Note: the PDK is modified. The flow below ran on ASAP7 with modified .lib files, in which the cells' delays, pin capacitances and power were randomly rescaled. The results are therefore not those of the original ASAP7. The other PDK files (.lef, .gds, wire RC) are unchanged.

===== src/rtl/keypad_scan.sv =====
// 4x4 hex keypad scanner: walks a low level across the columns, samples the
// rows through a two-flop synchroniser, debounces press and release on the
// scan tick, and packs each accepted key into a 32-bit display-order word.
module keypad_scan #(
    parameter int SCAN_DIV       = 150000,
    parameter int DEBOUNCE_SCANS = 4
) (
    input  logic        clk,
    input  logic        rst,
    input  logic [3:0]  key_row,
    input  logic        clear,
    output logic [3:0]  key_col,
    output logic [3:0]  key_code,
    output logic        key_valid,
    output logic [31:0] data,
    output logic [2:0]  digit_cnt,
    output logic        word_valid
);

    localparam int TW = (SCAN_DIV > 1) ? $clog2(SCAN_DIV) : 1;
    localparam int DW = $clog2(DEBOUNCE_SCANS + 1);
    localparam logic [TW-1:0] TICK_LAST = TW'(SCAN_DIV - 1);
    localparam logic [DW-1:0] DBNC_LAST = DW'(DEBOUNCE_SCANS);
    localparam logic [DW-1:0] DBNC_ONE  = DW'(1);

    typedef enum logic [1:0] {
        ST_SCAN,
        ST_DEBOUNCE,
        ST_HELD,
        ST_RELEASE
    } state_t;

    state_t          state_reg;
    logic [3:0]      row_meta_reg;
    logic [3:0]      row_s_reg;
    logic [TW-1:0]   tick_cnt_reg;
    logic [3:0]      key_col_reg;
    logic [3:0]      cand_reg;
    logic [DW-1:0]   dcnt_reg;
    logic [3:0]      key_code_reg;
    logic            key_valid_reg;
    logic [31:0]     data_reg;
    logic [2:0]      digit_cnt_reg;
    logic            word_valid_reg;

    logic            tick;
    logic [3:0]      row_hit;
    logic [3:0]      col_hit;
    logic            row_valid;
    logic            rows_idle;
    logic [1:0]      row_idx;
    logic [1:0]      col_idx;
    logic [3:0]      code;
    logic [DW-1:0]   dcnt_inc;
    logic            accept;

    // Two-flop synchroniser for the asynchronous, pulled-up row lines
    always_ff @(posedge clk) begin
        if (rst) begin
            row_meta_reg <= 4'hF;
            row_s_reg    <= 4'hF;
        end else begin
            row_meta_reg <= key_row;
            row_s_reg    <= row_meta_reg;
        end
    end

    // Free-running scan tick divider, independent of the scan state
    always_ff @(posedge clk) begin
        if (rst) begin
            tick_cnt_reg <= '0;
        end else if (tick_cnt_reg == TICK_LAST) begin
            tick_cnt_reg <= '0;
        end else begin
            tick_cnt_reg <= tick_cnt_reg + TW'(1);
        end
    end

    assign tick = (tick_cnt_reg == TICK_LAST);

    // One-hot match of rows and column against the single-low patterns
    generate
        for (genvar gi = 0; gi < 4; gi++) begin : g_decode
            localparam logic [3:0] PAT = ~(4'b0001 << gi);
            assign row_hit[gi] = (row_s_reg == PAT);
            assign col_hit[gi] = (key_col_reg == PAT);
        end
    endgenerate

    // Anything other than exactly one low row (idle or ghosting) is not a key
    assign row_valid = |row_hit;
    assign rows_idle = (row_s_reg == 4'hF);
    assign row_idx   = {row_hit[3] | row_hit[2], row_hit[3] | row_hit[1]};
    assign col_idx   = {col_hit[3] | col_hit[2], col_hit[3] | col_hit[1]};
    assign code      = {row_idx, col_idx};
    assign dcnt_inc  = dcnt_reg + DBNC_ONE;

    // Accept decision shared by the FSM and the digit-assembly path
    always_comb begin
        accept = 1'b0;
        if (tick) begin
            case (state_reg)
                ST_SCAN:     accept = row_valid && (DEBOUNCE_SCANS == 1);
                ST_DEBOUNCE: accept = (row_s_reg == cand_reg) && (dcnt_inc == DBNC_LAST);
                default:     accept = 1'b0;
            endcase
        end
    end

    // Scan/debounce state machine; every transition waits for a tick
    always_ff @(posedge clk) begin
        if (rst) begin
            state_reg   <= ST_SCAN;
            key_col_reg <= 4'b1110;
            cand_reg    <= 4'hF;
            dcnt_reg    <= '0;
        end else if (tick) begin
            case (state_reg)
                ST_SCAN: begin
                    if (row_valid) begin
                        // Freeze the column on this key and start counting
                        cand_reg  <= row_s_reg;
                        dcnt_reg  <= DBNC_ONE;
                        state_reg <= accept ? ST_HELD : ST_DEBOUNCE;
                    end else begin
                        key_col_reg <= {key_col_reg[2:0], key_col_reg[3]};
                    end
                end
                ST_DEBOUNCE: begin
                    if (row_s_reg == cand_reg) begin
                        dcnt_reg <= dcnt_inc;
                        if (accept) begin
                            state_reg <= ST_HELD;
                        end
                    end else begin
                        // Bounce or glitch: drop the candidate and move on
                        state_reg   <= ST_SCAN;
                        key_col_reg <= {key_col_reg[2:0], key_col_reg[3]};
                    end
                end
                ST_HELD: begin
                    if (rows_idle) begin
                        dcnt_reg  <= DBNC_ONE;
                        state_reg <= (DEBOUNCE_SCANS == 1) ? ST_SCAN : ST_RELEASE;
                    end
                end
                ST_RELEASE: begin
                    if (rows_idle) begin
                        dcnt_reg <= dcnt_inc;
                        if (dcnt_inc == DBNC_LAST) begin
                            state_reg <= ST_SCAN;
                        end
                    end else begin
                        state_reg <= ST_HELD;
                    end
                end
                default: begin
                    state_reg <= ST_SCAN;
                end
            endcase
        end
    end

    // Registered key report and word assembly; clear wins over the shift
    always_ff @(posedge clk) begin
        if (rst) begin
            key_code_reg   <= 4'h0;
            key_valid_reg  <= 1'b0;
            data_reg       <= 32'h0;
            digit_cnt_reg  <= 3'd0;
            word_valid_reg <= 1'b0;
        end else begin
            key_valid_reg  <= 1'b0;
            word_valid_reg <= 1'b0;
            if (accept) begin
                key_code_reg  <= code;
                key_valid_reg <= 1'b1;
                if (clear) begin
                    data_reg      <= {28'h0, code};
                    digit_cnt_reg <= 3'd1;
                end else begin
                    data_reg       <= {data_reg[27:0], code};
                    digit_cnt_reg  <= digit_cnt_reg + 3'd1;
                    word_valid_reg <= (digit_cnt_reg == 3'd7);
                end
            end else if (clear) begin
                data_reg      <= 32'h0;
                digit_cnt_reg <= 3'd0;
            end
        end
    end

    assign key_col    = key_col_reg;
    assign key_code   = key_code_reg;
    assign key_valid  = key_valid_reg;
    assign data       = data_reg;
    assign digit_cnt  = digit_cnt_reg;
    assign word_valid = word_valid_reg;

endmodule

===== config.mk =====
export PLATFORM = asap7
export DESIGN_NAME = keypad_scan
export DESIGN_NICKNAME = d
export VERILOG_FILES = /design/src/rtl/keypad_scan.sv
export SDC_FILE = /design/constraint.sdc
export NUM_CORES = 1
export LEC_CHECK = 0
export BUFFER_PORTS_ARGS = -buffer_cell BUFx4_ASAP7_75t_R
export CELL_PAD_IN_SITES_DETAIL_PLACEMENT = 2
export CELL_PAD_IN_SITES_GLOBAL_PLACEMENT = 2
export CORE_MARGIN = 2.5
export CORE_UTILIZATION = 38
export CORNER = WC
export CTS_CLUSTER_SIZE = 30
export DETAILED_ROUTE_END_ITERATION = 16
export GPL_ROUTABILITY_DRIVEN = 1
export PLACE_DENSITY_LB_ADDON = 0.1
export SETUP_SLACK_MARGIN = 30.0
export SYNTH_ARGS = -nofsm -noshare
export SYNTH_HDL_FRONTEND = slang
export SYNTH_SLANG_ARGS = --single-unit
export WC_NLDM_LIB_FILES = /design/modified/asap7sc7p5t_AO_RVT_SS_nldm_211120.lib /design/modified/asap7sc7p5t_INVBUF_RVT_SS_nldm_220122.lib /design/modified/asap7sc7p5t_OA_RVT_SS_nldm_211120.lib /design/modified/asap7sc7p5t_SIMPLE_RVT_SS_nldm_211120.lib /design/modified/asap7sc7p5t_SEQ_RVT_SS_nldm_220123.lib

===== constraint.sdc =====
# times in ps, capacitances in fF
create_clock -name clk -period 695 [get_ports clk]
set_clock_uncertainty 20 [all_clocks]
set_input_delay 139 -clock clk [delete_from_list [all_inputs] [get_ports clk]]
set_output_delay 139 -clock clk [all_outputs]
set_load 2 [all_outputs]

===== asap7_excerpts/config.mk =====
# Some lines of asap7/config.mk
# The design's config.mk overrides what is set with ?=.
export DONT_USE_CELLS          = *x1p*_ASAP7* *xp*_ASAP7*
export DONT_USE_CELLS          += SDF* ICG*
export MIN_ROUTING_LAYER       ?= M2
export MIN_CLK_ROUTING_LAYER   ?= M4
export MAX_ROUTING_LAYER       ?= M7

===== asap7_excerpts/tech.lef =====
# Some lines of asap7/lef/asap7_tech_1x_201209.lef
LAYER M1
  TYPE ROUTING ;
  DIRECTION VERTICAL ;
  PITCH 0.036 ;
  WIDTH 0.018 ;
END M1
LAYER M2
  TYPE ROUTING ;
  DIRECTION HORIZONTAL ;
  WIDTH 0.018 ;
  PITCH 0.045 0.036 ;
END M2
LAYER M3
  TYPE ROUTING ;
  DIRECTION VERTICAL ;
  PITCH 0.036 ;
  WIDTH 0.018 ;
END M3
LAYER M4
  TYPE ROUTING ;
  DIRECTION HORIZONTAL ;
  PITCH 0.048 ;
  WIDTH 0.024 ;
END M4
LAYER M5
  TYPE ROUTING ;
  DIRECTION VERTICAL ;
  PITCH 0.048 ;
  WIDTH 0.024 ;
END M5
LAYER M6
  TYPE ROUTING ;
  DIRECTION HORIZONTAL ;
  PITCH 0.064 ;
  WIDTH 0.032 ;
END M6
LAYER M7
  TYPE ROUTING ;
  DIRECTION VERTICAL ;
  PITCH 0.064 ;
  WIDTH 0.032 ;
  TYPE ROUTING ;
  DIRECTION VERTICAL ;
END M7
# Some lines of asap7/lef/asap7sc7p5t_28_R_1x_220121a.lef
SITE asap7sc7p5t
  CLASS CORE ;
  SIZE 0.054 BY 0.270 ;
END asap7sc7p5t

===== asap7_excerpts/setRC.tcl =====
# Some lines of asap7/setRC.tcl
# Resistance in kohm and capacitance in fF, per um of wire. Final timing uses extracted values instead.
set_layer_rc -layer M2 -resistance 4.62311E-02 -capacitance 1.84542E-01
set_layer_rc -layer M3 -resistance 3.63251E-02 -capacitance 1.53955E-01
set_layer_rc -layer M4 -resistance 2.03083E-02 -capacitance 1.89434E-01
set_layer_rc -layer M5 -resistance 1.93005E-02 -capacitance 1.71593E-01
set_layer_rc -layer M6 -resistance 1.18619E-02 -capacitance 1.76146E-01
set_layer_rc -layer M7 -resistance 1.25311E-02 -capacitance 1.47030E-01
set_wire_rc -signal -resistance 3.23151E-02 -capacitance 1.73323E-01
set_wire_rc -clock -resistance 5.13971E-02 -capacitance 1.44549E-01

===== asap7_excerpts/modified/cells.lib =====
/* Modified .lib (not the original ASAP7 values) */
/* An excerpt, not the whole library; the values are the modified ones that the flow read. Cells:
   for some kinds of gate, the type with the most total area after synthesis of the first run. Some
   cells of the worst setup path after synthesis of the first run are included. Delay tables are
   given for some arcs of that path, cut to the rows and columns near its slews and loads. Where
   several tables fit an arc's edges, the slowest sets its delay; tables that set no delay on this
   path are left out. The other tables are samples, cut to their first index points. All files have
   the units and conditions of the first. Everything else is left out. */
/* /design/modified/asap7sc7p5t_AO_RVT_SS_nldm_211120.lib (modified) */
library (asap7sc7p5t_AO_RVT_SS_nldm_211120) {
  delay_model : table_lookup;
  capacitive_load_unit (1,ff);
  leakage_power_unit : "1pW";
  time_unit : "1ps";
  voltage_unit : "1V";
  nom_voltage : 0.63;
  lu_table_template (delay_template_7x7_x1) {
    variable_1 : input_net_transition;
    variable_2 : total_output_net_capacitance;
  }
  cell (AOI21x1_ASAP7_75t_R) {
    area : 0.11664;
    leakage_power () {
      value : 1465.1;
    }
    pin (Y) {
      direction : output;
      function : "(!A1 * !B) + (!A2 * !B)";
      timing () {
        related_pin : "A1";
        timing_sense : negative_unate;
        timing_type : combinational;
        cell_rise (delay_template_7x7_x1) {
          index_1 ("5, 10");
          index_2 ("0.36, 0.72, 1.44");
          values ( \
            "13.249, 15.953, 21.1594", \
            "14.5567, 17.2805, 22.5622" \
          );
        }
      }
    }
    pin (A1) {
      direction : input;
      capacitance : 1.21475;
      rise_capacitance : 1.20456;
      fall_capacitance : 1.21475;
    }
    pin (A2) {
      direction : input;
      capacitance : 1.04472;
      rise_capacitance : 1.04472;
      fall_capacitance : 1.04206;
    }
    pin (B) {
      direction : input;
      capacitance : 1.25829;
      rise_capacitance : 1.25829;
      fall_capacitance : 1.2558;
    }
  }
}
/* /design/modified/asap7sc7p5t_INVBUF_RVT_SS_nldm_220122.lib (modified) */
library (asap7sc7p5t_INVBUF_RVT_SS_nldm_211120) {
  lu_table_template (delay_template_7x7_x1) {
    variable_1 : input_net_transition;
    variable_2 : total_output_net_capacitance;
  }
  cell (BUFx12f_ASAP7_75t_R) {
    area : 0.26244;
    pin (Y) {
      direction : output;
      function : "A";
      timing () {
        related_pin : "A";
        timing_sense : positive_unate;
        timing_type : combinational;
        cell_rise (delay_template_7x7_x1) {
          index_1 ("80, 160");
          index_2 ("11.52, 23.04");
          values ( \
            "50.7979, 58.6282", \
            "65.298, 73.366" \
          );
        }
      }
    }
    pin (A) {
      direction : input;
      capacitance : 2.52392;
      rise_capacitance : 2.52392;
      fall_capacitance : 2.52279;
    }
  }
  cell (BUFx2_ASAP7_75t_R) {
    area : 0.0729;
    leakage_power () {
      value : 999.527;
    }
    pin (Y) {
      direction : output;
      function : "A";
    }
    pin (A) {
      direction : input;
      capacitance : 0.58754;
      rise_capacitance : 0.58754;
      fall_capacitance : 0.587395;
    }
  }
  cell (INVx1_ASAP7_75t_R) {
    area : 0.04374;
    leakage_power () {
      value : 721.301;
    }
    pin (Y) {
      direction : output;
      function : "!A";
      timing () {
        related_pin : "A";
        timing_sense : negative_unate;
        timing_type : combinational;
        cell_rise (delay_template_7x7_x1) {
          index_1 ("5, 10");
          index_2 ("0.72, 1.44");
          values ( \
            "9.33987, 13.7459", \
            "11.0032, 15.4396" \
          );
        }
      }
    }
    pin (A) {
      direction : input;
      capacitance : 0.677156;
      rise_capacitance : 0.677156;
      fall_capacitance : 0.676391;
    }
  }
}
/* /design/modified/asap7sc7p5t_OA_RVT_SS_nldm_211120.lib (modified) */
library (asap7sc7p5t_OA_RVT_SS_nldm_211120) {
  lu_table_template (delay_template_7x7_x1) {
    variable_1 : input_net_transition;
    variable_2 : total_output_net_capacitance;
  }
  power_lut_template (power_template_7x7_x1) {
    variable_1 : input_transition_time;
    variable_2 : total_output_net_capacitance;
  }
  cell (OAI22x1_ASAP7_75t_R) {
    area : 0.1458;
    leakage_power () {
      value : 2095.94;
    }
    pin (Y) {
      direction : output;
      function : "(!A1 * !A2) + (!B1 * !B2)";
      timing () {
        related_pin : "A2";
        timing_sense : negative_unate;
        timing_type : combinational;
        when : "(!A1 * B1 * !B2)";
        cell_fall (delay_template_7x7_x1) {
          index_1 ("20, 40");
          index_2 ("0.72, 1.44");
          values ( \
            "23.3905, 27.7349", \
            "30.3043, 36.1008" \
          );
        }
      }
      internal_power () {
        related_pin : "B2";
        when : "(!A1 * A2 * !B1)";
        rise_power (power_template_7x7_x1) {
          index_1 ("5, 10");
          index_2 ("0.72, 1.44, 2.88");
          values ( \
            "0.246007, 0.246786, 0.247481", \
            "0.243007, 0.243406, 0.245097" \
          );
        }
      }
    }
    pin (A1) {
      direction : input;
      capacitance : 1.10474;
      rise_capacitance : 1.09592;
      fall_capacitance : 1.10474;
    }
    pin (A2) {
      direction : input;
      capacitance : 1.25976;
      rise_capacitance : 1.25976;
      fall_capacitance : 1.25751;
    }
    pin (B1) {
      direction : input;
      capacitance : 1.00819;
      rise_capacitance : 1.00819;
      fall_capacitance : 1.00539;
    }
    pin (B2) {
      direction : input;
      capacitance : 1.16309;
      rise_capacitance : 1.16309;
      fall_capacitance : 1.15072;
    }
  }
}
/* /design/modified/asap7sc7p5t_SIMPLE_RVT_SS_nldm_211120.lib (modified) */
library (asap7sc7p5t_SIMPLE_RVT_SS_nldm_211120) {
  lu_table_template (delay_template_7x7_x1) {
    variable_1 : input_net_transition;
    variable_2 : total_output_net_capacitance;
  }
  power_lut_template (power_template_7x7_x1) {
    variable_1 : input_transition_time;
    variable_2 : total_output_net_capacitance;
  }
  cell (AND3x1_ASAP7_75t_R) {
    area : 0.08748;
    leakage_power () {
      value : 874.524;
    }
    pin (Y) {
      direction : output;
      function : "(A * B * C)";
      timing () {
        related_pin : "A";
        timing_sense : positive_unate;
        timing_type : combinational;
        cell_rise (delay_template_7x7_x1) {
          index_1 ("5, 10, 20");
          index_2 ("0.72, 1.44, 2.88");
          values ( \
            "33.0103, 39.0153, 49.4332", \
            "34.2563, 40.2259, 50.6736", \
            "37.1125, 43.0997, 53.54" \
          );
        }
      }
    }
    pin (A) {
      direction : input;
      capacitance : 0.740702;
      rise_capacitance : 0.738512;
      fall_capacitance : 0.740702;
    }
    pin (B) {
      direction : input;
      capacitance : 0.69003;
      rise_capacitance : 0.69003;
      fall_capacitance : 0.677678;
    }
    pin (C) {
      direction : input;
      capacitance : 0.688963;
      rise_capacitance : 0.688963;
      fall_capacitance : 0.674225;
    }
  }
  cell (NAND2x1_ASAP7_75t_R) {
    area : 0.08748;
    leakage_power () {
      value : 499.751;
    }
    pin (Y) {
      direction : output;
      function : "(!A) + (!B)";
      internal_power () {
        related_pin : "B";
        rise_power (power_template_7x7_x1) {
          index_1 ("5, 10, 20");
          index_2 ("0.72, 1.44, 2.88");
          values ( \
            "0.103739, 0.106984, 0.109344", \
            "0.0994783, 0.103541, 0.106355", \
            "0.0961698, 0.0983614, 0.102464" \
          );
        }
      }
    }
    pin (A) {
      direction : input;
      capacitance : 1.23936;
      rise_capacitance : 1.23936;
      fall_capacitance : 1.19584;
    }
    pin (B) {
      direction : input;
      capacitance : 1.23875;
      rise_capacitance : 1.23863;
      fall_capacitance : 1.23875;
    }
  }
  cell (NAND2x2_ASAP7_75t_R) {
    area : 0.1458;
    pin (Y) {
      direction : output;
      function : "(!A) + (!B)";
      timing () {
        related_pin : "A";
        timing_sense : negative_unate;
        timing_type : combinational;
        cell_rise (delay_template_7x7_x1) {
          index_1 ("10, 20");
          index_2 ("11.52, 23.04, 46.08");
          values ( \
            "56.2922, 98.4506, 182.688", \
            "60.4737, 102.583, 186.795" \
          );
        }
      }
    }
    pin (A) {
      direction : input;
      capacitance : 2.40023;
      rise_capacitance : 2.40023;
      fall_capacitance : 2.31864;
    }
    pin (B) {
      direction : input;
      capacitance : 2.56067;
      rise_capacitance : 2.56067;
      fall_capacitance : 2.55758;
    }
  }
  cell (NOR2x1_ASAP7_75t_R) {
    area : 0.08748;
    leakage_power () {
      value : 1136.13;
    }
    pin (Y) {
      direction : output;
      function : "(!A * !B)";
      timing () {
        related_pin : "A";
        timing_sense : negative_unate;
        timing_type : combinational;
        cell_rise (delay_template_7x7_x1) {
          index_1 ("5, 10, 20");
          index_2 ("0.72, 1.44");
          values ( \
            "14.7814, 19.7105", \
            "16.5114, 21.4771", \
            "19.5063, 24.5091" \
          );
        }
      }
    }
    pin (A) {
      direction : input;
      capacitance : 1.23167;
      rise_capacitance : 1.19615;
      fall_capacitance : 1.23167;
    }
    pin (B) {
      direction : input;
      capacitance : 1.25191;
      rise_capacitance : 1.25191;
      fall_capacitance : 1.24965;
    }
  }
  cell (OR2x2_ASAP7_75t_R) {
    area : 0.08748;
    leakage_power () {
      value : 1012.42;
    }
    pin (Y) {
      direction : output;
      function : "(A) + (B)";
    }
    pin (A) {
      direction : input;
      capacitance : 0.491955;
      rise_capacitance : 0.483229;
      fall_capacitance : 0.491955;
    }
    pin (B) {
      direction : input;
      capacitance : 0.506294;
      rise_capacitance : 0.506294;
      fall_capacitance : 0.505248;
    }
  }
  cell (OR4x1_ASAP7_75t_R) {
    area : 0.10206;
    pin (Y) {
      direction : output;
      function : "(A) + (B) + (C) + (D)";
      timing () {
        related_pin : "B";
        timing_sense : positive_unate;
        timing_type : combinational;
        cell_fall (delay_template_7x7_x1) {
          index_1 ("10, 20");
          index_2 ("0.72, 1.44");
          values ( \
            "40.845, 45.584", \
            "42.1846, 46.9277" \
          );
        }
      }
    }
    pin (A) {
      direction : input;
      capacitance : 0.576148;
      rise_capacitance : 0.576148;
      fall_capacitance : 0.573217;
    }
    pin (B) {
      direction : input;
      capacitance : 0.530275;
      rise_capacitance : 0.52362;
      fall_capacitance : 0.530275;
    }
    pin (C) {
      direction : input;
      capacitance : 0.526087;
      rise_capacitance : 0.517865;
      fall_capacitance : 0.526087;
    }
    pin (D) {
      direction : input;
      capacitance : 0.545944;
      rise_capacitance : 0.535903;
      fall_capacitance : 0.545944;
    }
  }
  cell (XNOR2x2_ASAP7_75t_R) {
    area : 0.16038;
    leakage_power () {
      value : 3050.36;
    }
    pin (Y) {
      direction : output;
      function : "(A * B) + (!A * !B)";
    }
    pin (A) {
      direction : input;
      capacitance : 0.893169;
      rise_capacitance : 0.892363;
      fall_capacitance : 0.893169;
    }
    pin (B) {
      direction : input;
      capacitance : 0.850203;
      rise_capacitance : 0.850203;
      fall_capacitance : 0.765912;
    }
  }
  cell (XOR2x2_ASAP7_75t_R) {
    area : 0.16038;
    pin (Y) {
      direction : output;
      function : "(A * !B) + (!A * B)";
      timing () {
        related_pin : "A";
        timing_sense : positive_unate;
        timing_type : combinational;
        when : "!B";
        cell_fall (delay_template_7x7_x1) {
          index_1 ("20, 40, 80");
          index_2 ("1.44, 2.88, 5.76");
          values ( \
            "54.0654, 60.9165, 71.9904", \
            "62.0061, 68.7789, 79.85", \
            "76.0696, 83.0703, 93.9845" \
          );
        }
      }
    }
    pin (A) {
      direction : input;
      capacitance : 0.838782;
      rise_capacitance : 0.775672;
      fall_capacitance : 0.838782;
    }
    pin (B) {
      direction : input;
      capacitance : 0.892144;
      rise_capacitance : 0.892144;
      fall_capacitance : 0.88422;
    }
  }
}
/* /design/modified/asap7sc7p5t_SEQ_RVT_SS_nldm_220123.lib (modified) */
library (asap7sc7p5t_SEQ_RVT_SS_nldm_220123) {
  lu_table_template (delay_template_7x7) {
    variable_1 : input_net_transition;
    variable_2 : total_output_net_capacitance;
  }
  power_lut_template (passive_power_template_7x1) {
    variable_1 : input_transition_time;
  }
  cell (DFFHQNx1_ASAP7_75t_R) {
    area : 0.2916;
    leakage_power () {
      value : 1951.91;
    }
    pin (QN) {
      direction : output;
      function : "IQN";
      timing () {
        related_pin : "CLK";
        timing_sense : non_unate;
        timing_type : rising_edge;
        cell_fall (delay_template_7x7) {
          index_1 ("5, 10");
          index_2 ("2.88, 5.76");
          values ( \
            "93.9426, 113.744", \
            "95.8371, 115.644" \
          );
        }
      }
    }
    pin (CLK) {
      direction : input;
      capacitance : 0.477903;
      rise_capacitance : 0.477827;
      fall_capacitance : 0.477903;
      internal_power () {
        when : "(!D * !QN)";
        fall_power (passive_power_template_7x1) {
          index_1 ("5, 10");
          values ( \
            "0.230164, 0.229091" \
          );
        }
      }
    }
    pin (D) {
      direction : input;
      capacitance : 0.561457;
      rise_capacitance : 0.561457;
      fall_capacitance : 0.554963;
    }
    ff (IQN,IQNN) {
      clocked_on : "CLK";
      next_state : "!D";
    }
  }
}

Results with the modified .lib:
======== After elaboration in Yosys (flattened, before gate mapping) ========
Cells that the tools add are included.
operators by class
  bitwise logic cells ..................... 5
  mux-type cells .......................... 25
  equality and inequality tests ........... 23
  reduce and logical (&&, ||, !) cells .... 11
  add/sub/neg operators ................... 3
operator list
  cell                   number
  $mux 32                3
  $eq 4x4->1 const B     6
  $mux 3                 7
  $add 18x1->18 const B  1
  $eq 18x18->1 const B   1
  $mux 2                 7
  $ne 2x2->1 const B     6
  $pmux 3 s4             1
  $reduce_and 5->1       2
  $eq 4x3->1 const B     2
  $mux 4                 2
  $pmux 2 s4             1
  $pmux 4 s2             1
  $add 3x1->3 const B    2
  $eq 3x3->1 const B     2
  $ne 3x3->1 const B     2
  $eq 2x2->1 const B     2
  $eq 4x4->1             1
  $or 1x1->1             4
  $reduce_and 4->1       1
  $reduce_bool 2->1      2
  $reduce_or 4->1        1
  $mux 1                 3
  $reduce_and 3->1       1
  6 further kinds        6
storage, ports and cells
  word-level logic and storage cells ...... 79
  flip-flop bits (word level) ............. 80
  output and inout bits ................... 45
  input port bits ......................... 7

======== Logic depth before layout (Yosys ltp) ========
Gate-level depths: netlist of the first run.
  word-level depth ........................ 8
  depth in mapped cells ................... 10
  depth with buffers taken out ............ 6

======== Worst setup path before layout of the first run ========
Ideal clock, no wire load.
  path kind ............................... register -> register
  start ................................... register row_s_reg[2]
  end ..................................... register data_reg[12] (netlist: data[12])
  data arrival time ....................... 514.9 ps
  cell stages (with the launch flop) ...... 10
  library setup time ...................... 11.3 ps
  path slack .............................. 148.8 ps
  required time ........................... 663.7 ps
  clock period less this slack ............ 546.2 ps
  buffers on the path ..................... 3
  cells stage by stage .................... DFFHQNx1 XOR2x2 OR4x1 OR2x2 BUFx6f OR3x1 BUFx6f NAND2x2 BUFx12f OAI22x1
between the ends
  cells in the longest elaborated chain, start to end .. 5
  elaborated cells between the ends (all ways) .. 6
  classes of those cells .................. eq/ne (1); mux (3); reduce/logical (2)
ends and longest elaborated chain
  what                                          RTL line  text
  from (decl)                                   35        logic [3:0] row_s_reg;
  from (signal assigned)                        64        row_s_reg <= row_meta_reg;
  $eq 4x4->1 *                                  104       ST_DEBOUNCE: accept = (row_s_reg == cand_reg) && (dcnt_inc == DBNC_LAST);
  $logic_and 1x1->1 *                           104
  $mux 1 *                                      102       case (state_reg)
  $mux 1 *                                      101       if (tick) begin
  $mux 32 or $reduce_bool 2->1 (tied branches)  --
  to (signal assigned)                          179       data_reg <= {28'h0, code};
  to (signal assigned)                          182       data_reg <= {data_reg[27:0], code};
  to (decl)                                     42        logic [31:0] data_reg;
Mark *: on every way between the ends. The rest lies on a longest branch, timed or not.
A chain may end at the register's enable or synchronous reset.

======== Worst setup path after layout of the first run ========
  start ................................... register row_s_reg[3]
  end ..................................... register data_reg[25] (netlist: data[25])
Same word-level chain as after synthesis.

======== Use of the excerpt's cells after synthesis of the first run ========
instances and area
  cell type                      number  area (µm²)
  DFFHQNx1                       80      23.328
  OAI22x1                        28      4.082
  NAND2x1                        32      2.799
  INVx1                          58      2.537
  OR2x2                          21      1.837
  AND3x1                         19      1.662
  OR4x1                          14      1.429
  XNOR2x2                        7       1.123
  XOR2x2                         6       0.962
  BUFx2                          13      0.948
  AOI21x1                        8       0.933
  NOR2x1                         9       0.787
  BUFx12f                        2       0.525
  NAND2x2                        1       0.146
  types not in the excerpt (17)  70      7.582
  all cells                      368     50.680

======== Slew, load and delay along the worst setup path after synthesis of the first run ========
Ideal clock, no wire load.
launch
  path kind ............................... register -> register
  clock arrival at the launching flip-flop .. 0.0 ps
arc by arc
  cell type  pins     transitions  slew at the input (ps)  load capacitance (fF)  cell delay (ps)
  DFFHQNx1   CLK->QN  rise->fall   0.0                     5.03                   106.9
  XOR2x2     A->Y     fall->fall   77.9                    0.53                   70.9
  OR4x1      B->Y     fall->fall   19.7                    1.11                   44.7
  OR2x2      B->Y     fall->fall   20.0                    1.30                   28.7
  BUFx6f     A->Y     fall->fall   12.8                    6.02                   32.9
  OR3x1      B->Y     fall->fall   19.2                    1.30                   37.4
  BUFx6f     A->Y     fall->fall   18.5                    5.08                   34.0
  NAND2x2    A->Y     fall->rise   17.5                    15.13                  72.6
  BUFx12f    A->Y     rise->rise   134.7                   12.60                  61.5
  OAI22x1    A2->Y    rise->fall   29.2                    0.55                   25.4
at the end point
  data arrival time ....................... 514.9 ps
  required time ........................... 663.7 ps
  path slack .............................. 148.8 ps

Results with the modified .lib:
==> metrics.cfg, run 1 <==
[status]
outcome = complete, no violations

[finish]
finalInstanceArea_um2 = 58.1
nNetsFinal = 417
multiInputGateArea_um2 = 22.5
largest_reg_flops = 32
ff_latch_area_um2 = 23.3
drive_above_1_share_pct = 29.9
area_growth_pct = 14.7
fillCellCount = 790
n_antenna_cell = 0

[setup_path]
endpoint_kind = flip-flop
crit_type = reg2reg
start_kind = flip-flop
cp_slowest_stage_delay_ps = 132
r2r-start = row_s_reg[3]
worst_path_max_delay_cell = DFFHQNx1
path_max_fanout = 28
path_cells = XOR2x1, OR4x1, OR2x2, OR3x1, NAND2x2, BUFx5, OAI22x1
cp.required_ps = 773
ff2ff_path_depth = 7
reg2reg_slack_ps = 130
crit_arrival_ps = 643
r2r_end = data[25]

[yosys]
synth_fp_nets = 375
syn_area_um2 = 50.7
synth_top_area_share_pct = 46.0
synth_cell_types = 31
yosys.area.top_type = DFFHQNx1
syn_inst = 368
postSynthAreaPerCell_um2 = 0.138
synth_area_leaders = DFFHQNx1 46%, OAI22x1 8.1%, NAND2x1 5.5%
synth_warnings = 1
synth-seq-area-share_pct = 46.0
ys_seq_elements = 80

[sta]
max-slew-margin-rel_pct = 39.2
fin_tns_setup_ps = 0
rsz0062_at_grt = no
worst_pin_slew_ps = 194
hold_viol_final = 0
maxSlewViolCount = 0
setup-violations-final = 0
period_needed_ps = 565
period_share_pct = 81.2
max_clock_freq_ghz = 1.77

[power_and_ir_drop]
swShare_pct = 36.4
p_int_uw = 81.6
leakage_uw = 0.532
power.density_nw_per_um2 = 2220
seqPwrFrac_pct = 43.2
power_frac_clock_pct = 51.0
ir_drop_mv = 1.06
p_comb_share_pct = 5.8
power.switching_uw = 47.0

[route]
viasPerCell = 6.22
wl_per_cell_um = 1.93
m4_length_um = 66
route.antenna.remaining_nets = 0
drt-pass1-iter-count = 4
wl_m3_um = 465
wl_um = 961
drc = 0
num_vias = 3106
drt_iter0_drc = 97
wl_m2_um = 401

[cts]
cts-root-buf = BUFx4
cts_tree = done
postCtsSetupBuffers = 0
clkTransAtPathRegs_ps = 44
cts_resized = 0
cts_made_buffers = 9
h-tree-depth = 3
cts_buffer_depth = 2
cts_hold_buffers = 0
clock_latency_ps = 108
cts_sinks = 80

[global_routing]
grt_pass1_vias = 3167
grt_use_total_pct = 4.35
overflow = 0
grt_first_pass_wirelength_um = 1560
grt_max_degree = 32

[worst_hold_path]
worstHoldPathCells = 2
hp-start = key_row[1]
hp-class = in2reg
min_to = row_meta_reg[1]

[place]
place.gp.congestion = 0.515
io_buffers = 51
hpwl_um = 739
placed_cell_area_um2 = 56.2

[floorplanning]
rows = 42
fp.dieH_um = 16.5
core_um2 = 130
initial_utilization_pct = 38.9
io_pins = 52
die_area_um2 = 274
die_x_um = 16.5

[flow_run]
cap_violations = 0

layer usage:
layer | vias up | part of all wire [%] | GRT usage, %
M1 | 1301 | - | -
M2 | 1673 | 42 | 9.04
M3 | 94 | 48 | 8.55
M4 | 38 | 6.9 | 2.30
M5 | 0 | 2.8 | 1.30
M6 | 0 | 0 | 0
M7 | - | 0 | 0
cells in the mapped netlist:
cell type,number
OA21x2,1
INVx1,58
BUFx3,3
BUFx2,13
XNOR2x2,7
NAND2x2,1
OA22x2,1
AOI21x1,8
AO31x2,1
BUFx12f,2
AND4x2,1
OR4x1,14
XOR2x2,6
BUFx6f,4
AO21x1,9
AO221x1,1
OR5x1,3
NOR3x1,2
XOR2x1,1
OR5x2,1
NAND2x1,32
OR2x2,21
OAI22x1,28
OR4x2,6
OAI21x1,9
OA211x2,4
AND2x2,5
AND3x1,19
DFFHQNx1,80
NOR2x1,9
OR3x1,18
critical path, delay by kind of cell (launching register included):
family / cells / cell delay (ps)
AOI/OAI and AO/OA: 1 / 50
xor gates and xnor gates: 1 / 70
buffers and inverters: 1 / 89
DFF: 1 / 132
and+or+nand+nor: 4 / 181
how the worst max path moves through the flow:
stage | startpoint | end | cells past startpoint
4_1_cts | row_s_reg[3] | data[29] | 7
3_5_place_dp | row_s_reg[3] | data[27] | 7
3_3_place_gp | row_s_reg[3] | data[21] | 7
5_1_grt | row_s_reg[3] | data[31] | 7
2_1_floorplan | row_s_reg[2] | data[12] | 9
6_report | row_s_reg[3] | data[25] | 7
kinds of logic (layout without fill, tap and decap cells):
logic type	Yosys count	after routing	synth area share, %
buf+inv	80	127	9.58
compound gates	62	62	15.7
simple gates	132	132	24.3
flops	80	80	46.0
xor+xnor	14	14	4.46
per-stage QoR:
| step | std cells | power [uW] | utilization [%] | setup WS, ps | hold WS, ps |
|---|---|---|---|---|---|
| CTS | 499 | 131 | 44.6 | 134 | 42.0 |
| detailed placement | 483 | 65.9 | 43.1 | 145 | 57.6 |
| global placement | 483 | 65.8 | 43.1 | 151 | 55.6 |
| finish | 499 | 129 | 44.6 | 130 | 45.7 |
| global route | 499 | 135 | 44.6 | 117 | 36.0 |
| floorplan | 368 | 64.9 | - | 149 | 55.7 |
layout by cell type, fill, tap and decap left out:
cell	netlist	layout
BUFx4	0	60
BUFx5	0	1
OAI21x1	9	9
INVx1	58	58
DFFHQNx1	80	80
AND2x2	5	5
AND4x2	1	1
OR3x1	18	18
OR5x2	1	1
XOR2x2	6	6
NAND2x2	1	1
OA22x2	1	1
BUFx2	13	1
XNOR2x2	7	7
AO21x1	9	9
OR4x2	6	6
AO31x2	1	1
XOR2x1	1	1
OR2x2	21	21
AND3x1	19	19
AOI21x1	8	8
OAI22x1	28	28
BUFx12f	2	1
BUFx10	0	2
OR4x1	14	14
OA211x2	4	4
OA21x2	1	1
INVx3	0	2
OR5x1	3	3
AO221x1	1	1
NOR2x1	9	9
NAND2x1	32	32
NOR3x1	2	2
INVx5	0	2
power groups by stage:
stage               registers [uW]  logic (uW)  clock network, uW
global route                  55.9        7.99               70.9
global placement              58.2        7.62                  0
finish                        55.8        7.51               65.8
floorplan                     58.0        6.88                  0
CTS                           55.8        7.66               67.4
detailed placement            58.2        7.63                  0
area by class of cell:
cell class                      count  area share [%]
Clock buffer                       12            2.73
Clock inverter                      4           0.602
Inverter                           58            4.36
Multi-Input combinational cell    208            38.7
Sequential cell                    80            40.1
Tap cell                           84            4.21
Timing Repair Buffer               53            9.28
(Power assumes the default switching activity.)
==> run 2, diff against run 1 <==
--- a/config.mk
+++ b/config.mk
@@ -9,7 +9,7 @@
 export CELL_PAD_IN_SITES_DETAIL_PLACEMENT = 2
 export CELL_PAD_IN_SITES_GLOBAL_PLACEMENT = 2
 export CORE_MARGIN = 2.5
-export CORE_UTILIZATION = 38
+export CORE_UTILIZATION = 35
 export CORNER = WC
 export CTS_CLUSTER_SIZE = 30
 export DETAILED_ROUTE_END_ITERATION = 16
==> constraint.sdc (replaced) <==
# times in ps, capacitances in fF
create_clock -name clk -period 510 [get_ports clk]
set_clock_uncertainty 20 [all_clocks]
set_input_delay 102 -clock clk [delete_from_list [all_inputs] [get_ports clk]]
set_output_delay 102 -clock clk [all_outputs]
set_load 2 [all_outputs]
Results with the modified .lib:
==> run 2 against run 1 <==
  * Register-to-register slack worse by 96 ps
  * Sequential cell count stayed put
  * Core utilization up 0.19 points
  * Global-route usage about the same
  * Critical endpoint is now data[6]
  * Highest routed layer unchanged
==> metrics.cfg, run 2 (synthesis results as in run 1) <==
[status]
outcome = complete, no violations

[cts]
cts_buffer_depth = 2  ; unchanged
cts_sinks = 80  ; unchanged
cts_tree = done
h-tree-depth = 3  ; unchanged
clock_latency_ps = 108  ; about the same
cts_made_buffers = 9  ; unchanged
clkTransAtPathRegs_ps = 43  ; about the same
cts-root-buf = BUFx4

[finish]
largest_reg_flops = 32  ; unchanged
area_growth_pct = 23.0
ff_latch_area_um2 = 23.3  ; unchanged
layout_commonest_cell = DFFHQNx1
n_antenna_cell = 0  ; unchanged
drive_above_1_share_pct = 36.3  ; +6.5 points
multiInputGateArea_um2 = 22.7  ; +0.91%
fillCellCount = 866  ; +9.6%
final_cell_mix = 80 x DFFHQNx1, 60 x BUFx4, 58 x INVx1
nNetsFinal = 456  ; +9.4%

[route]
drc = 0  ; unchanged
drt-pass1-iter-count = 2  ; -2
wl_per_cell_um = 1.90  ; -1.5%
wl_um = 1020  ; +6.6%
wl_m2_um = 412  ; +2.7%
num_vias = 3224  ; +3.8%
m4_length_um = 69  ; +4.5%
route.antenna.remaining_nets = 0  ; unchanged
viasPerCell = 5.97  ; -4.1%
wl_m3_um = 507  ; +9.0%
top_layer = M5
drt_iter0_drc = 74  ; -24%

[floorplanning]
io_pins = 52  ; unchanged
fp.dieH_um = 17.0  ; +2.9%
core_um2 = 139  ; +6.7%
die_x_um = 17.0  ; +2.9%
rows = 43  ; +2.4%
initial_utilization_pct = 36.4  ; -2.4 points
die_area_um2 = 290  ; +5.9%

[sta]
hold_viol_final = 0  ; unchanged
maxSlewViolCount = 0  ; unchanged
max-slew-margin-rel_pct = 59.6  ; +20 points
fin_tns_setup_ps = 0  ; unchanged
setup-violations-final = 0  ; unchanged
period_share_pct = 93.2  ; +12 points
period_needed_ps = 476  ; -89.0 ps
rsz0062_at_grt = yes
max_clock_freq_ghz = 2.10  ; +19%
worst_pin_slew_ps = 129  ; -65.1 ps

[place]
hpwl_um = 779  ; +5.4%
place.gp.congestion = 0.508  ; -1.5%
io_buffers = 51  ; unchanged

[global_routing]
overflow = 0  ; unchanged
grt_use_total_pct = 4.38  ; +0.024 points
grt_first_pass_wirelength_um = 1610  ; +2.8%
grt_max_degree = 23  ; -28%
grt_pass1_vias = 3281  ; +3.6%

[setup_path]
crit_arrival_ps = 557  ; -86 ps
endpoint_kind = flip-flop
r2r-start = row_s_reg[3]
path_max_fanout = 9  ; -68%
start_kind = flip-flop
critPathLaunch = row_s_reg[3]
cp.required_ps = 591  ; -182 ps
crit_type = reg2reg

[power_and_ir_drop]
power.density_nw_per_um2 = 2930  ; +32%
leakage_uw = 0.583  ; +9.6%
ir_drop_mv = 1.11  ; +5.1%
power.total_uw = 183  ; +41%

[worst_hold_path]
hp-class = in2reg
hp-start = key_row[3]

[flow_run]
cap_violations = 0  ; unchanged

## run 2: what timing repair did
item,in CTS,in global routing
endpoints found under the setup margin,42,59
pin swaps,3,7
gates resized for setup,0,18
hold buffers,0,3
gates cloned,0,2
setup buffers,9,9
hold endpoints to repair,0,3
## run 2: critical path: stages, from the launching register on
cell	delay, ps
DFFHQNx1	109
XOR2x1	58
OR4x1	54
OR2x6	38
OR3x2	50
NAND2x2	52
BUFx6f	56
OAI22x1	29
## run 2: layer usage
metal  up-vias  GRT usage, %
M2        1699          8.82
M7           -             0
M6           0             0
M1        1378             -
M3         107          8.88
M4          40          1.85
M5           0          1.77
## run 2: area by class of cell
class	count	area share, %
Tap cell	86	4.02
Clock buffer	14	3.16
Timing Repair Buffer	92	14.6
Clock inverter	2	0.234
Inverter	58	4.07
Sequential cell	80	37.4
Multi-Input combinational cell	208	36.4
## run 2: final timing paths
check                     to  slack, ps  cells past startpoint
max                  data[6]         34                      7
min reg2reg     row_s_reg[2]         50                      1
max reg2reg          data[6]         34                      7
min          row_meta_reg[3]          9                      2
## run 2: stage by stage
| step | hold WS, ps | utilization [%] | cells | worst slack, ps | area (um^2) |
|---|---|---|---|---|---|
| after floorplan | 55.7 | - | 368 | -21.1 | 51.0 |
| after global placement | 56.0 | 41.4 | 501 | 31.6 | 57.6 |
| after detailed placement | 56.9 | 41.4 | 501 | 26.5 | 57.6 |
| after CTS | 4.49 | 43.4 | 526 | 19.4 | 60.4 |
| after global routing | 0.456 | 44.8 | 540 | 22.7 | 62.3 |
| final | 8.87 | 44.8 | 540 | 34.5 | 62.3 |
## run 2: power by group
group	leakage [uW]	switching (uW)	internal (uW)
sequential	0.132	0.981	74.5
clock	0.0215	53.8	40.1
combinational	0.430	7.92	4.88
==> run 3, diff against run 2 <==
--- a/config.mk
+++ b/config.mk
@@ -8,7 +8,6 @@
 export BUFFER_PORTS_ARGS = -buffer_cell BUFx4_ASAP7_75t_R
 export CELL_PAD_IN_SITES_DETAIL_PLACEMENT = 2
 export CELL_PAD_IN_SITES_GLOBAL_PLACEMENT = 2
-export CORE_MARGIN = 2.5
 export CORE_UTILIZATION = 35
 export CORNER = WC
 export CTS_CLUSTER_SIZE = 30
Results with the modified .lib:
==> run 3 against run 2 <==
  * Critical path depth unchanged
  * Sequential share of layout area down 0.13 points
  * Global-route usage is 2.0 points higher
  * Routed wire length shrank 4.7%
  * Die area decreased by 32%
  * Final area is 0.35% higher
  * Final cell count unchanged
  * First-iteration DRC count fell by 38%
  * Critical path type unchanged
  * Highest routed layer unchanged
==> metrics.cfg, run 3 (synthesis results as in run 1) <==
[cts]
cts_buffer_depth = 2  ; unchanged
clock_latency_ps = 108  ; about the same
clkTransAtPathRegs_ps = 41  ; about the same
cts_sinks = 80  ; unchanged
cts_made_buffers = 9  ; unchanged
cts_tree = done
h-tree-depth = 3  ; unchanged
cts-root-buf = BUFx4

[route]
drt_iter0_drc = 46  ; -38%
wl_um = 976  ; -4.7%
wl_per_cell_um = 1.81  ; -4.7%
m4_length_um = 39  ; -43%
drt-pass1-iter-count = 3  ; +1
viasPerCell = 6.10  ; +2.2%
wl_m2_um = 414  ; +0.49%
drc = 0  ; unchanged
num_vias = 3295  ; +2.2%
wl_m3_um = 483  ; -4.7%
route.antenna.remaining_nets = 0  ; unchanged

[setup_path]
crit_type = reg2reg
start_kind = flip-flop
path_cells = XOR2x1, OR4x1, OR2x6, OR3x2, NAND2x2, BUFx6f, OAI22x1
path_max_fanout = 7  ; -2
cp.required_ps = 592  ; about the same
worst_path_max_delay_cell = DFFHQNx1
endpoint_kind = flip-flop
cp_slowest_stage_delay_ps = 113  ; +4 ps
cp_top_family = simple AND/OR/NAND/NOR gates
crit_arrival_ps = 563  ; +6 ps
crit_buf_inv = 1  ; unchanged

[finish]
largest_reg_flops = 32  ; unchanged
drive_above_1_share_pct = 35.8  ; -0.50 points
nNetsFinal = 454  ; -0.44%
n_antenna_cell = 0  ; unchanged
fillCellCount = 888  ; +2.5%
layout_commonest_cell = DFFHQNx1
area_growth_pct = 23.4
finalInstanceArea_um2 = 62.5  ; +0.35%
final_cell_mix = 80 x DFFHQNx1, 60 x BUFx4, 58 x INVx1
fin_cells = 540  ; unchanged

[sta]
worst_pin_slew_ps = 203  ; +73.9 ps
rsz0062_at_grt = yes
maxSlewViolCount = 0  ; unchanged
period_share_pct = 94.4  ; +1.2 points
hold_viol_final = 0  ; unchanged
max_clock_freq_ghz = 2.08  ; -1.2%
period_needed_ps = 481  ; +5.95 ps
setup-violations-final = 0  ; unchanged
max-slew-margin-rel_pct = 36.5  ; -23 points

[power_and_ir_drop]
power.density_nw_per_um2 = 2980  ; +1.8%
leakage_uw = 0.583  ; about the same
power.total_uw = 187  ; +2.2%
ir_drop_mv = 0.902  ; -19%

[floorplanning]
rows = 44  ; +2.3%
die_area_um2 = 197  ; -32%
io_pins = 52  ; unchanged
core_um2 = 142  ; +2.3%
initial_utilization_pct = 35.6  ; -0.83 points
fp.dieH_um = 14.0  ; -18%
die_x_um = 14.0  ; -18%

[place]
io_buffers = 51  ; unchanged
placed_cell_area_um2 = 57.4  ; -0.35%
place.gp.congestion = 0.513  ; +1.0%
dp_cells = 498  ; -0.60%
hpwl_um = 700  ; -10%

[global_routing]
grt_pass1_vias = 3342  ; +1.9%
overflow = 0  ; unchanged
grt_first_pass_wirelength_um = 1590  ; -0.87%
grt_max_degree = 29  ; +26%
grt_use_total_pct = 6.39  ; +2.0 points

[worst_hold_path]
hp-class = in2reg

[flow_run]
cap_violations = 0  ; unchanged

[status]
outcome = complete, no violations

## run 3: worst paths after layout
path                                      start         endpoint  slack [ps]  cells after the start
worst max register to register     row_s_reg[3]         data[31]          29                      7
worst min-delay path                 key_row[1]  row_meta_reg[1]          10                      2
worst max-delay path               row_s_reg[3]         data[31]          29                      7
worst min register to register  row_meta_reg[1]     row_s_reg[1]          57                      1
## run 3: power breakdown
group          total [uW]  internal [uW]  switching [uW]
sequential           75.6           74.5            1.05
combinational        13.6           5.17            7.98
clock                97.4           43.5            53.9
## run 3: what timing repair did
item / 4_1_cts / 5_1_grt
hold endpoints to repair: 0 / 1
gates resized for setup: 11 / 5
hold buffers: 0 / 1
pin swaps: 8 / 11
setup buffers: 6 / 14
gates cloned: 4 / 1
setup endpoints to repair: 39 / 40
## run 3: final cells by class
type | instances | area [um^2] | share of cell area, %
Clock buffer | 15 | 2.14 | 3.43
Clock inverter | 1 | 0.102 | 0.163
Timing Repair Buffer | 89 | 9.03 | 14.4
Sequential cell | 80 | 23.3 | 37.3
Inverter | 58 | 2.54 | 4.06
Tap cell | 88 | 2.57 | 4.10
Multi-Input combinational cell | 209 | 22.8 | 36.5
## run 3: layer usage
| layer | global-route usage, % | part of all wire (%) | vias to the layer above |
|---|---|---|---|
| M5 | 3.06 | 4.0 | 0 |
| M1 | - | - | 1376 |
| M2 | 13.5 | 42 | 1793 |
| M3 | 12.7 | 49 | 88 |
| M7 | 0 | 0 | - |
| M4 | 1.97 | 4.0 | 38 |
| M6 | 0 | 0 | 0 |
## run 3: through the flow
stage | setup TNS, ps | setup slack (ps) | hold slack [ps] | util [%]
4_1_cts | 0 | 21.9 | 3.77 | 42.9
3_3_place_gp | 0 | 27.6 | 55.8 | 40.3
2_1_floorplan | -421 | -21.1 | 55.7 | -
3_5_place_dp | 0 | 19.3 | 57.3 | 40.3
5_1_grt | 0 | 15.1 | 0.760 | 43.9
6_report | 0 | 28.5 | 10.3 | 43.9
